==> src/rtl/seq_signed_multiplier_if.sv <==
// Operand/result bundle for seq_signed_multiplier; master drives start and operands,
// slave returns busy/done and the held signed product.
interface seq_signed_multiplier_if #(
  parameter int WIDTH = 8
);
  logic                      start;
  logic signed [WIDTH-1:0]   mc;
  logic signed [WIDTH-1:0]   mp;
  logic                      busy;
  logic                      done;
  logic signed [2*WIDTH-1:0] product;
  logic                      neg;

  modport master (
    output start, mc, mp,
    input  busy, done, product, neg
  );

  modport slave (
    input  start, mc, mp,
    output busy, done, product, neg
  );
endinterface

==> src/rtl/seq_signed_multiplier.sv <==
// Sequential shift-and-add signed multiplier: done WIDTH+2 cycles after start (fewer with MULT_EARLY_TERM_EN).
// start is only sampled in IDLE and never queued; product/neg hold until the next operation completes.
module seq_signed_multiplier #(
  parameter int WIDTH = 8
) (
  input logic                   clk,
  input logic                   rst,
  seq_signed_multiplier_if.slave bus
);
  localparam int PW = 2 * WIDTH;
  localparam int CW = (WIDTH > 2) ? $clog2(WIDTH) : 1;

  typedef enum logic [1:0] {
    IDLE,
    RUN,
    SIGN,
    DONE
  } state_t;

  state_t          state;
  logic [WIDTH-1:0] sr;
  logic [PW-1:0]    sl;
  logic [PW-1:0]    acc;
  logic [CW-1:0]    cnt;
  logic             sign;

  logic [WIDTH-1:0] mc_mag;
  logic [WIDTH-1:0] mp_mag;
  logic             run_last;

  // -2^(WIDTH-1) negates to itself, which read unsigned is exactly its magnitude.
  always_comb begin
    mc_mag = bus.mc[WIDTH-1] ? (-bus.mc) : bus.mc;
    mp_mag = bus.mp[WIDTH-1] ? (-bus.mp) : bus.mp;
  end

  always_comb begin
    run_last = (cnt == CW'(WIDTH - 1));
`ifdef MULT_EARLY_TERM_EN
    if (sr[WIDTH-1:1] == '0) begin
      run_last = 1'b1;
    end
`endif
  end

  always_ff @(posedge clk or negedge rst) begin
    if (!rst) begin
      state       <= IDLE;
      sr          <= '0;
      sl          <= '0;
      acc         <= '0;
      cnt         <= '0;
      sign        <= 1'b0;
      bus.busy    <= 1'b0;
      bus.done    <= 1'b0;
      bus.product <= '0;
      bus.neg     <= 1'b0;
    end else begin
      case (state)
        IDLE: begin
          bus.done <= 1'b0;
          if (bus.start) begin
            sr       <= mc_mag;
            sl       <= {{WIDTH{1'b0}}, mp_mag};
            acc      <= '0;
            cnt      <= '0;
            sign     <= bus.mc[WIDTH-1] ^ bus.mp[WIDTH-1];
            bus.busy <= 1'b1;
            state    <= RUN;
          end
        end

        RUN: begin
          // Magnitudes are below 2^(WIDTH-1)+1 each, so the sum never overflows PW bits.
          if (sr[0]) begin
            acc <= acc + sl;
          end
          sl  <= sl << 1;
          sr  <= sr >> 1;
          cnt <= cnt + CW'(1);
          if (run_last) begin
            state <= SIGN;
          end
        end

        SIGN: begin
          bus.product <= sign ? (-acc) : acc;
          bus.neg     <= sign & (acc != '0);
          bus.done    <= 1'b1;
          state       <= DONE;
        end

        DONE: begin
          bus.done <= 1'b0;
          bus.busy <= 1'b0;
          state    <= IDLE;
        end

        default: begin
          bus.done <= 1'b0;
          bus.busy <= 1'b0;
          state    <= IDLE;
        end
      endcase
    end
  end
endmodule

==> src/flat_wrapper.sv <==
// flat-port wrapper written by rule: the top's interface ports become plain ports
module seq_signed_multiplier_flat 
#(
  parameter int WIDTH = 8
)
  (clk, rst, bus_start, bus_mc, bus_mp, bus_busy, bus_done, bus_product, bus_neg);
  seq_signed_multiplier_if #(.WIDTH(WIDTH)) bus_i ();
  input logic clk;
  input logic rst;
  input wire logic [$bits(bus_i.start)-1:0] bus_start;
  input wire logic [$bits(bus_i.mc)-1:0] bus_mc;
  input wire logic [$bits(bus_i.mp)-1:0] bus_mp;
  output wire logic [$bits(bus_i.busy)-1:0] bus_busy;
  output wire logic [$bits(bus_i.done)-1:0] bus_done;
  output wire logic [$bits(bus_i.product)-1:0] bus_product;
  output wire logic [$bits(bus_i.neg)-1:0] bus_neg;
  assign bus_i.start = bus_start;
  assign bus_i.mc = bus_mc;
  assign bus_i.mp = bus_mp;
  assign bus_busy = bus_i.busy;
  assign bus_done = bus_i.done;
  assign bus_product = bus_i.product;
  assign bus_neg = bus_i.neg;
  seq_signed_multiplier #(.WIDTH(WIDTH)) u_core (.clk(clk), .rst(rst), .bus(bus_i));
endmodule
==> config.mk <==
export PLATFORM = asap7
export DESIGN_NAME = seq_signed_multiplier_flat
export DESIGN_NICKNAME = d
export VERILOG_FILES = /design/src/rtl/seq_signed_multiplier_if.sv /design/src/rtl/seq_signed_multiplier.sv /design/src/flat_wrapper.sv
export SDC_FILE = /design/constraint.sdc
export NUM_CORES = 1
export LEC_CHECK = 0
export ABC_AREA = 0
export BUFFER_PORTS_ARGS = -buffer_cell BUFx2_ASAP7_75t_R
export CORE_MARGIN = 1.5
export CORE_UTILIZATION = 50
export CORNER = BC
export DETAILED_ROUTE_END_ITERATION = 8
export GPL_ROUTABILITY_DRIVEN = 0
export PLACE_DENSITY = 0.7
export SLEW_MARGIN = 20
export SYNTH_ARGS = -nofsm -noshare
export SYNTH_HDL_FRONTEND = slang
export SYNTH_SLANG_ARGS = --single-unit
export TNS_END_PERCENT = 20
==> constraint.sdc <==
# times in ps, capacitances in fF
create_clock -name clk -period 450 [get_ports clk]
set_clock_uncertainty 10 [all_clocks]
set_input_delay 90 -clock clk [delete_from_list [all_inputs] [get_ports clk]]
set_output_delay 90 -clock clk [all_outputs]
set_load 1 [all_outputs]
==> results by group, run 1 <==
Run status
  • Status: completed

Clock network
  • CTS tree: built
  • Num CTS Buffers: 9
  • Setup bufs post-CTS: 0
  • Clock latency on the worst-skew pair: between 40 and 50 ps
  • Root Driver: BUFx4
  • Clock buffer depth: 2
  • Sink Count: 65
  • CTS clk-pin slew, worst paths: ~15 ps
  • Max H-tree Level: 3
  • Post-CTS resize count: 0
  • Hold_buf cts: 0

Layout
  • Area Growth Syn to Fin: 9.82%
  • Fin nets: about 580
  • Layout filler cell count: around 710
  • Final Cell Area: ~75 µm²
  • ANT cells: 0
  • Finished Layout Cells: 642
  • Share of cells above drive strength 1: 0.342

Timing
  • Final Max Slew Viols: 0
  • Slew margin rel.: 0.649
  • Minimum clock period: approximately 290 ps
  • Hold Fails Final Rpt: 0
  • Endpoints failing setup: 0
  • RSZ-0062 raised after global routing: no
  • Fin Setup TNS: 0 ps
  • Peak Freq: between 3000 and 4000 MHz
  • Slew at the pin closest to its max-slew limit: approximately 110 ps
  • Fin crit share: 0.650
  • Final setup margin: about 160 ps

Drt
  • Antenna-violating nets left: 0
  • Drc violations: 0
  • WL/cell: 1.88 µm
  • M3 wire len: 573 µm
  • Initial DRC Count: roughly 150
  • Post-DR vias/cell: 7.11
  • Wire length on M2: between 400 and 500 µm
  • Routed wl M4: 109 µm
  • Final wirelength: around 1200 µm
  • Routed vias: around 4600
  • 1st-pass router iterations: 4
  • Max layer used: M5

Power and ir drop
  • Leak: 38.7 nW
  • Sw Share: 0.411
  • Internal: 0.000945 W
  • Clk pwr share: 0.101
  • Sequential Power Share: 0.315
  • Combinational share of power: 0.584
  • Cell Pwr Density: roughly 22000 nW/µm²
  • Switching power: around 0.00066 W
  • Worst vdd ir: between 5 and 6 mV

Setup path
  • Crit path cell chain: INVx1 > OR3x1 > AND2x2 > OR4x1 > AO221x2
  • CP max FO: 16
  • Critical path type: reg -> reg
  • Data required time at the worst endpoint: 481 ps
  • Worst setup EP type: flop
  • Critical Path AT: around 320 ps
  • Slowest stage delay, CP: between 70 and 80 ps
  • CP max stage cell: DFFASRHQNx1
  • Crit path launch type: flop

Synth
  • Most used DFF post-synth: DFFASRHQNx1
  • Netlist cell types: 36
  • Fraction of registers with async set/reset: 1.00
  • Count leader, synth: DFFASRHQNx1
  • Mapped Area: 67.9 µm²
  • Mean post-synth cell area: 0.141 µm²
  • Dominant cells by area after synthesis: DFFASRHQNx1 36%, AO21x1 6.3%, XNOR2x2 5.9%
  • Syn. warnings: 1
  • Largest area contributor in the synthesized netlist: DFFASRHQNx1
  • Synth Instances: slightly below 500
  • Most common library cells after synthesis: 65 x DFFASRHQNx1, 49 x AO21x1, 42 x INVx1
  • Top cell type's share of synthesized area: 0.363
  • FF+latch count, synth: 65
  • Sequential fraction of the synthesis area: 0.363

Die
  • Die X: ~15 µm
  • Die Span Y: approximately 15 µm
  • Starting Density: 0.516
  • Core area: around 130 µm²
  • Io pins: 38
  • Row count: 42
  • Full die area: ~210 µm²

GRT
  • Congestion Overflow GR: 0
  • Largest net degree at the start of global routing: 66
  • First-pass GRT wire length: 1990 µm
  • Vias in the first global route: about 4100
  • Total track usage: 0.0709

Place
  • Dpl ws: between 150 and 200 ps
  • Final HPWL DP: 908 µm
  • Post-placement cell count: roughly 630
  • Port Buffers: 37
  • DP Area: roughly 72 µm²

Flow run
  • Max-cap violations: 0

Min path
  • Worst hold-check path type: in -> async
==> sequential cells by signal (all words and copies together), names as in the netlist <==
name	cells
u_core.cnt	3
u_core.bus.busy	1
u_core.sign	1
u_core.state	2
u_core.sl	16
u_core.sr	8
u_core.acc	16
u_core.bus.product	16
u_core.bus.done	1
u_core.bus.neg	1
==> power by group through the flow <==
stage	sequential, W	clock (W)	combinational, W
floorplan	0.000388	0	0.00100
global placement	0.000509	0	0.000927
detailed placement	0.000512	0	0.000935
CTS	0.000506	0.000163	0.000936
global route	0.000516	0.000170	0.000979
finish	0.000505	0.000161	0.000937
==> cell usage in the layout (no fill, tap or decap), types with 6 or more instances in the layout <==
cell / Yosys / layout
DFFASRHQNx1: 65 / 65
TIEHIx1: 1 / 65
AO21x1: 49 / 49
INVx1: 42 / 42
OA21x2: 37 / 37
BUFx2: 33 / 37
XNOR2x2: 25 / 25
AND2x2: 23 / 23
OAI21x1: 22 / 22
XOR2x2: 21 / 21
OR3x1: 18 / 18
NAND2x1: 18 / 18
AND3x1: 17 / 17
OAI22x1: 14 / 14
NOR2x1: 12 / 12
OR4x1: 9 / 9
BUFx4: 0 / 9
OA22x2: 7 / 7
OA211x2: 7 / 7
OR2x2: 7 / 7
AO221x1: 7 / 7
MAJx2: 6 / 6
==> cell families after synthesis <==
group,count (synthesis),share of synthesized area
AOI/OAI and AO/OA,160,0.263
xor gates and xnor gates,51,0.122
adders and majority gates,7,0.0146
buffers and inverters,85,0.0810
DFF,65,0.363
other,1,0.000644
and+or+nand+nor,114,0.156
==> per-stage QoR <==
stage	total power [W]	hold WS, ps	utilization
after global placement	0.00144	27.7	0.549
after floorplan	0.00139	26.5	-
after global routing	0.00167	24.7	0.566
after CTS	0.00161	28.8	0.561
after detailed placement	0.00145	28.2	0.549
final	0.00160	27.1	0.566
==> layout make-up <==
cell class,instances,area [µm²],area share
Timing Repair Buffer,40,3.43,0.0460
Inverter,42,1.84,0.0246
Clock buffer,12,1.50,0.0201
Tie cell,65,2.84,0.0381
Multi-Input combinational cell,332,37.7,0.506
Clock inverter,2,0.146,0.00196
Sequential cell,65,24.6,0.331
Tap cell,84,2.45,0.0329
==> final timing paths <==
check / start / endpoint / slack, ps / cells past startpoint
max: u_core.state[1]$_DFFE_PN0P_ / u_core.acc[13]$_DFFE_PN0P_ / 157 / 5
min: rst / u_core.bus.product[14]$_DFFE_PN0P_ / 27 / 1
max reg2reg: u_core.state[1]$_DFFE_PN0P_ / u_core.acc[13]$_DFFE_PN0P_ / 157 / 5
min reg2reg: u_core.sr[2]$_DFFE_PN0P_ / u_core.sr[1]$_DFFE_PN0P_ / 28 / 1
max in group asynchronous: rst / u_core.state[1]$_DFFE_PN0P_ / 335 / 3
min in group clk: u_core.sr[2]$_DFFE_PN0P_ / u_core.sr[1]$_DFFE_PN0P_ / 28 / 1
==> per-layer routing <==
metal	track usage	vias up
M4	0.0189	24
M6	0	0
M1	-	1729
M5	0.0173	0
M7	0	-
M2	0.175	2575
M3	0.136	236
==> worst max-delay path, delay by kind of cell, from the launching register on <==
family,cells,cell delay (ps)
and+or+nand+nor,3,141
DFF,1,72
buffers and inverters,1,38
AOI/OAI and AO/OA,1,25
Power figures use the tool's default switching activity.
==> inputs of run 2 (changes only) <==
ABC_AREA = 1   (was 0)
clock period = 300 ps   (was 450 ps; I/O delays follow)
==> run 2 against run 1 <==
  * Setup slack got worse by 97 ps
  * Core utilization grew 1.9 points
  * Maximum frequency grew 22%
  * Die area grew 0.62%
  * Combinational power is 64% higher
  * Flip-flop and latch count stayed put
  * Sequential share of layout area down 1.2 points
  * Via count rose by 0.61%
  * Clock power grew 54%
  * Total power increased by 54%
  * Register-to-register slack worse by 97 ps
  * Final area rose by 3.8%
  * Critical path type unchanged
==> results by group, run 2 <==
Run status
  • Status: completed

GRT
  • Congestion Overflow GR: 0
  • First-pass GRT wire length: 2010 µm
  • Largest net degree at the start of global routing: 34
  • Vias in the first global route: 4225
  • Total track usage: 0.0722

Layout
  • Fin nets: 648
  • ANT cells: 0
  • Area Growth Syn to Fin: 13.1%
  • Biggest regs: u_core.acc: 16 flops, u_core.bus.product: 16 flops, u_core.sl: 16 flops
  • Share of cells above drive strength 1: 0.242
  • Most frequent cells in the layout: 92 x INVx1, 65 x DFFASRHQNx1, 65 x TIEHIx1, 54 x AO21x1
  • Leading cell type in the layout, fill and taps excluded: INVx1
  • Finished Layout Cells: slightly above 700
  • Final Cell Area: ~77 µm²

Timing
  • Hold Fails Final Rpt: 0
  • Final Max Slew Viols: 0
  • RSZ-0062 raised after global routing: no
  • Peak Freq: between 4000 and 5000 MHz
  • Slew margin rel.: 0.632
  • Fin crit share: 0.799
  • Endpoints failing setup: 0
  • Slew at the pin closest to its max-slew limit: 118 ps
  • Minimum clock period: roughly 240 ps
  • Fin Setup TNS: 0 ps

Setup path
  • Data required time at the worst endpoint: between 300 and 400 ps
  • CP max FO: 19
  • Crit path launch: u_core.state[0]$_DFFE_PN0P_
  • CP max stage cell: DFFASRHQNx1
  • Crit path cell chain: NOR2x2 > INVx2 > AND3x1 > AND4x1 > AO21x1
  • Worst reg2reg startpoint: u_core.state[0]$_DFFE_PN0P_
  • Critical Path AT: 265 ps
  • Critical path type: reg -> reg
  • Crit path launch type: flop
  • Slowest stage delay, CP: ~59 ps
  • Worst reg2reg path endpoint: u_core.sr[7]$_DFFE_PN0P_
  • R2r worst-path depth: 5
  • Worst setup EP type: flop
  • Reg-to-reg setup timing slack: ~60 ps

Synth
  • Dominant cells by area after synthesis: DFFASRHQNx1 36%, XOR2x2 7.0%, OAI21x1 7.0%
  • Netlist cell types: 38
  • Syn. warnings: 1
  • Mapped Area: around 68 µm²
  • FF+latch count, synth: 65
  • Fraction of registers with async set/reset: 1.00
  • Sequential fraction of the synthesis area: 0.360
  • Count leader, synth: INVx1
  • Most common library cells after synthesis: 92 x INVx1, 65 x DFFASRHQNx1, 54 x AO21x1
  • Synth Instances: between 500 and 600
  • Top cell type's share of synthesized area: 0.360
  • Largest area contributor in the synthesized netlist: DFFASRHQNx1
  • Most used DFF post-synth: DFFASRHQNx1
  • Mean post-synth cell area: roughly 0.13 µm²

Place
  • Port Buffers: 37
  • DP Area: ~76 µm²
  • Final HPWL DP: 988 µm
  • Post-placement cell count: approximately 700

Power and ir drop
  • Worst vdd ir: approximately 8.3 mV
  • Cell Pwr Density: about 32000 nW/µm²
  • Leak: 39.2 nW
  • Tot Pwr: around 0.0025 W

Clock network
  • Max H-tree Level: 3
  • CTS clk-pin slew, worst paths: 17 ps
  • CTS tree: built
  • Sink Count: 65
  • Root Driver: BUFx4
  • Setup bufs post-CTS: 0
  • Post-CTS resize count: 0
  • Num CTS Buffers: 9
  • Clock buffer depth: 2
  • Clock latency on the worst-skew pair: 48 ps
  • Hold_buf cts: 0

Drt
  • Final wirelength: between 1000 and 1500 µm
  • Routed wl M4: around 110 µm
  • M3 wire len: about 580 µm
  • Initial DRC Count: slightly above 80
  • 1st-pass router iterations: 3
  • Post-DR vias/cell: approximately 6.4
  • Wire length on M2: around 500 µm
  • Drc violations: 0
  • Routed vias: between 4000 and 5000
  • Antenna-violating nets left: 0
  • WL/cell: approximately 1.7 µm

Flow run
  • Max-cap violations: 0

Die
  • Die X: approximately 15 µm
  • Row count: 42
  • Core area: between 100 and 150 µm²
  • Die Span Y: ~15 µm
  • Full die area: 216 µm²
  • Io pins: 38
  • Starting Density: 0.517

Min path
  • Worst hold-check path type: in -> async
==> run 2: cell types whose count changed after synthesis, moves of 10 or more <==
cell	change
OA21x2	-20
OAI21x1	+19
XNOR2x2	-17
AND2x2	-10
OR3x1	-17
AOI21x1	+14
BUFx2	-21
INVx1	+50
NOR2x1	+34
NAND2x1	+28
==> run 2: area by class of cell <==
cell class / instances / area [µm²]
well taps: 84 / 2.45
fillers: 724 / 54.9
flip-flops and latches: 65 / 24.6
clock inverters: 3 / 0.277
clock buffers: 13 / 1.47
repair buffers: 46 / 3.54
tie cells: 65 / 2.84
inverters: 97 / 4.32
multi-input cells: 344 / 37.8
==> run 2: critical path: cells and delay by family (launching register included) <==
kind	cells	cell delay, ps
simple gates	3	93
flops	1	59
buf+inv	1	44
compound gates	1	12
==> run 2: power breakdown <==
part / internal, W / switching [W] / leakage (nW)
registers: 0.000513 / 0.000171 / 7.23
clock network: 0.000124 / 0.000124 / 1.36
logic: 0.000724 / 0.000816 / 30.6
==> run 2: per-stage QoR <==
step	hold slack [ps]	worst slack, ps	util
floorplan	26.9	85.2	-
global placement	28.0	70.8	0.571
detailed placement	28.2	66.3	0.571
CTS	18.1	64.0	0.585
global route	16.7	54.4	0.585
finish	17.5	60.2	0.585
==> run 2: cells by family after synthesis <==
logic type,after synthesis,share of synthesized area
buffers and inverters,115,0.0865
AOI/OAI and AO/OA,161,0.254
other,1,0.000640
xor gates and xnor gates,43,0.102
adders and majority gates,4,0.00874
and+or+nand+nor,136,0.188
DFF,65,0.360
==> run 2: worst max-delay path by stage <==
stage	end	slack [ps]	depth (start not counted)
5_1_grt	u_core.sr[7]$_DFFE_PN0P_	54	5
3_5_place_dp	u_core.sr[7]$_DFFE_PN0P_	66	5
6_report	u_core.sr[7]$_DFFE_PN0P_	60	5
3_3_place_gp	u_core.sr[7]$_DFFE_PN0P_	71	5
4_1_cts	u_core.sr[7]$_DFFE_PN0P_	64	5
2_1_floorplan	u_core.acc[8]$_DFFE_PN0P_	85	8
==> run 2: per-layer routing <==
| layer | vias up | GRT usage | share of wire |
|---|---|---|---|
| M7 | - | 0 | 0 |
| M1 | 1818 | - | - |
| M2 | 2544 | 0.175 | 0.41 |
| M5 | 0 | 0.0204 | 0.023 |
| M3 | 205 | 0.137 | 0.47 |
| M4 | 25 | 0.0217 | 0.091 |
| M6 | 0 | 0 | 0 |
==> inputs of run 3 (changes only) <==
clock period = 230 ps   (was 300 ps; I/O delays follow)
==> run 3 against run 2 <==
  * Non-clock buffer count is 12 higher
  * Setup slack worse by 51 ps
  * Register-to-register slack worse by 51 ps
  * First-iteration DRC count is 15% lower
  * Flip-flop and latch count stayed put
  * Via count is 0.17% higher
  * Cell count is 1.7% higher
  * Total power is 33% higher
  * Maximum frequency is 8.4% higher
  * Critical path depth is 3 higher
  * Clock-buffer cell count is 1 lower
  * Clock power is 42% higher
==> results by group, run 3 (synthesized netlist as in run 2, its figures left out) <==
Timing
  • Final setup margin: roughly 8.8 ps
  • Final Max Slew Viols: 0
  • Fin Setup TNS: 0 ps
  • Fin crit share: 0.962
  • Slew at the pin closest to its max-slew limit: 66.7 ps
  • Slew margin rel.: 0.792
  • RSZ-0062 raised after global routing: no
  • Endpoints failing setup: 0
  • Minimum clock period: approximately 220 ps
  • Hold Fails Final Rpt: 0
  • Peak Freq: 4520 MHz

Power and ir drop
  • Sw Share: 0.444
  • Worst vdd ir: 11.7 mV
  • Sequential Power Share: 0.268
  • Leak: ~40 nW
  • Clk pwr share: 0.107
  • Switching power: ~0.0015 W
  • Cell Pwr Density: 41700 nW/µm²
  • Combinational share of power: 0.625
  • Internal: between 0.0015 and 0.002 W

Clock network
  • Clock latency on the worst-skew pair: about 47 ps
  • Sink Count: 65
  • CTS clk-pin slew, worst paths: 18 ps
  • Max H-tree Level: 3
  • Post-CTS resize count: 0
  • CTS tree: built
  • Root Driver: BUFx4
  • Clock buffer depth: 2
  • Setup bufs post-CTS: 0
  • Hold_buf cts: 2
  • Num CTS Buffers: 9

Setup path
  • CP max FO: 4
  • Worst reg2reg startpoint: u_core.acc[0]$_DFFE_PN0P_
  • Critical path type: reg -> reg
  • Reg-to-reg setup timing slack: 9 ps
  • Data required time at the worst endpoint: between 200 and 300 ps
  • Worst setup EP type: flop
  • Crit path launch type: flop
  • R2r worst-path depth: 8
  • Critical Path AT: between 200 and 250 ps
  • Worst reg2reg path endpoint: u_core.acc[8]$_DFFE_PN0P_

Min path
  • Hold path startpoint: bus_mp[0]
  • Worst hold-check path type: in -> reg
  • Min-Delay Path Depth: 2
  • Min-Delay Endpoint: u_core.sl[0]$_DFFE_PN0P_

Place
  • Final HPWL DP: between 900 and 1000 µm
  • Port Buffers: 37
  • Dpl ws: between 10 and 15 ps

Die
  • Core area: roughly 130 µm²
  • Die X: approximately 15 µm
  • Die Span Y: between 10 and 15 µm
  • Row count: 42
  • Full die area: 216 µm²
  • Starting Density: 0.517
  • Io pins: 38

Layout
  • Leading cell type in the layout, fill and taps excluded: INVx1
  • Biggest regs: u_core.acc: 16 flops, u_core.bus.product: 16 flops, u_core.sl: 16 flops
  • ANT cells: 0
  • Area Growth Syn to Fin: 15.0%
  • Share of cells above drive strength 1: 0.256
  • Most frequent cells in the layout: 92 x INVx1, 65 x DFFASRHQNx1, 65 x TIEHIx1, 54 x AO21x1
  • Fin nets: between 600 and 700
  • Final core occ: 0.595

Drt
  • Final wirelength: 1190 µm
  • Post-DR vias/cell: around 6.3
  • Wire length on M2: 495 µm
  • WL/cell: ~1.6 µm
  • Routed wl M4: 111 µm
  • Routed vias: 4600
  • 1st-pass router iterations: 4
  • M3 wire len: ~560 µm
  • Initial DRC Count: 70
  • Drc violations: 0
  • Antenna-violating nets left: 0

Run status
  • Status: completed

GRT
  • Largest net degree at the start of global routing: 33
  • First-pass GRT wire length: between 2000 and 2500 µm
  • Congestion Overflow GR: 0
  • Total track usage: 0.0714
  • Vias in the first global route: around 4300

Flow run
  • Max-cap violations: 0
==> run 3: worst max path at each step <==
stage               cells after the start                        end                      start
floorplan                               8  u_core.acc[8]$_DFFE_PN0P_  u_core.acc[0]$_DFFE_PN0P_
global placement                        8  u_core.acc[8]$_DFFE_PN0P_  u_core.acc[0]$_DFFE_PN0P_
detailed placement                      8  u_core.acc[8]$_DFFE_PN0P_  u_core.acc[0]$_DFFE_PN0P_
CTS                                     8  u_core.acc[8]$_DFFE_PN0P_  u_core.acc[0]$_DFFE_PN0P_
global route                            8  u_core.acc[8]$_DFFE_PN0P_  u_core.acc[0]$_DFFE_PN0P_
finish                                  8  u_core.acc[8]$_DFFE_PN0P_  u_core.acc[0]$_DFFE_PN0P_
==> run 3: cell type report <==
| type | count | area (µm²) |
|---|---|---|
| multi-input cells | 344 | 37.8 |
| inverters | 97 | 4.32 |
| well taps | 84 | 2.45 |
| clock inverters | 4 | 0.379 |
| clock buffers | 12 | 1.56 |
| repair buffers | 58 | 4.68 |
| tie cells | 65 | 2.84 |
| flip-flops and latches | 65 | 24.6 |
| fillers | 728 | 53.6 |
==> run 3: power by group through the flow <==
stage               combinational, W  sequential, W  clock [W]
floorplan                    0.00184       0.000849          0
global placement             0.00204       0.000885          0
detailed placement           0.00205       0.000890          0
CTS                          0.00206       0.000879   0.000355
global route                 0.00215       0.000894   0.000368
finish                       0.00205       0.000878   0.000351
==> run 3: metrics by stage <==
step	instance area (µm²)	instances	power [W]	hold slack [ps]
after floorplan	71.2	589	0.00269	19.1
after global placement	76.6	711	0.00292	28.1
after detailed placement	76.6	711	0.00294	28.4
after CTS	78.7	729	0.00329	4.07
after global routing	78.7	729	0.00341	1.88
final	78.7	729	0.00328	4.71
==> run 3: per-layer routing <==
layer,vias to the layer above,GRT usage,share of wire
M6,0,0,0
M5,0,0.0177,0.021
M7,-,0,0
M2,2516,0.176,0.42
M1,1840,-,-
M3,222,0.135,0.47
M4,22,0.0208,0.093
==> run 3: worst max-delay path: stages, from the launching register on <==
cell and delay [ps]:
DFFASRHQNx1 56, NOR2x1 19, FAx1 19, INVx1 14, AND2x2 19, OAI21x1 16, OA21x2 21, XNOR2x2 25
OAI22x1 8
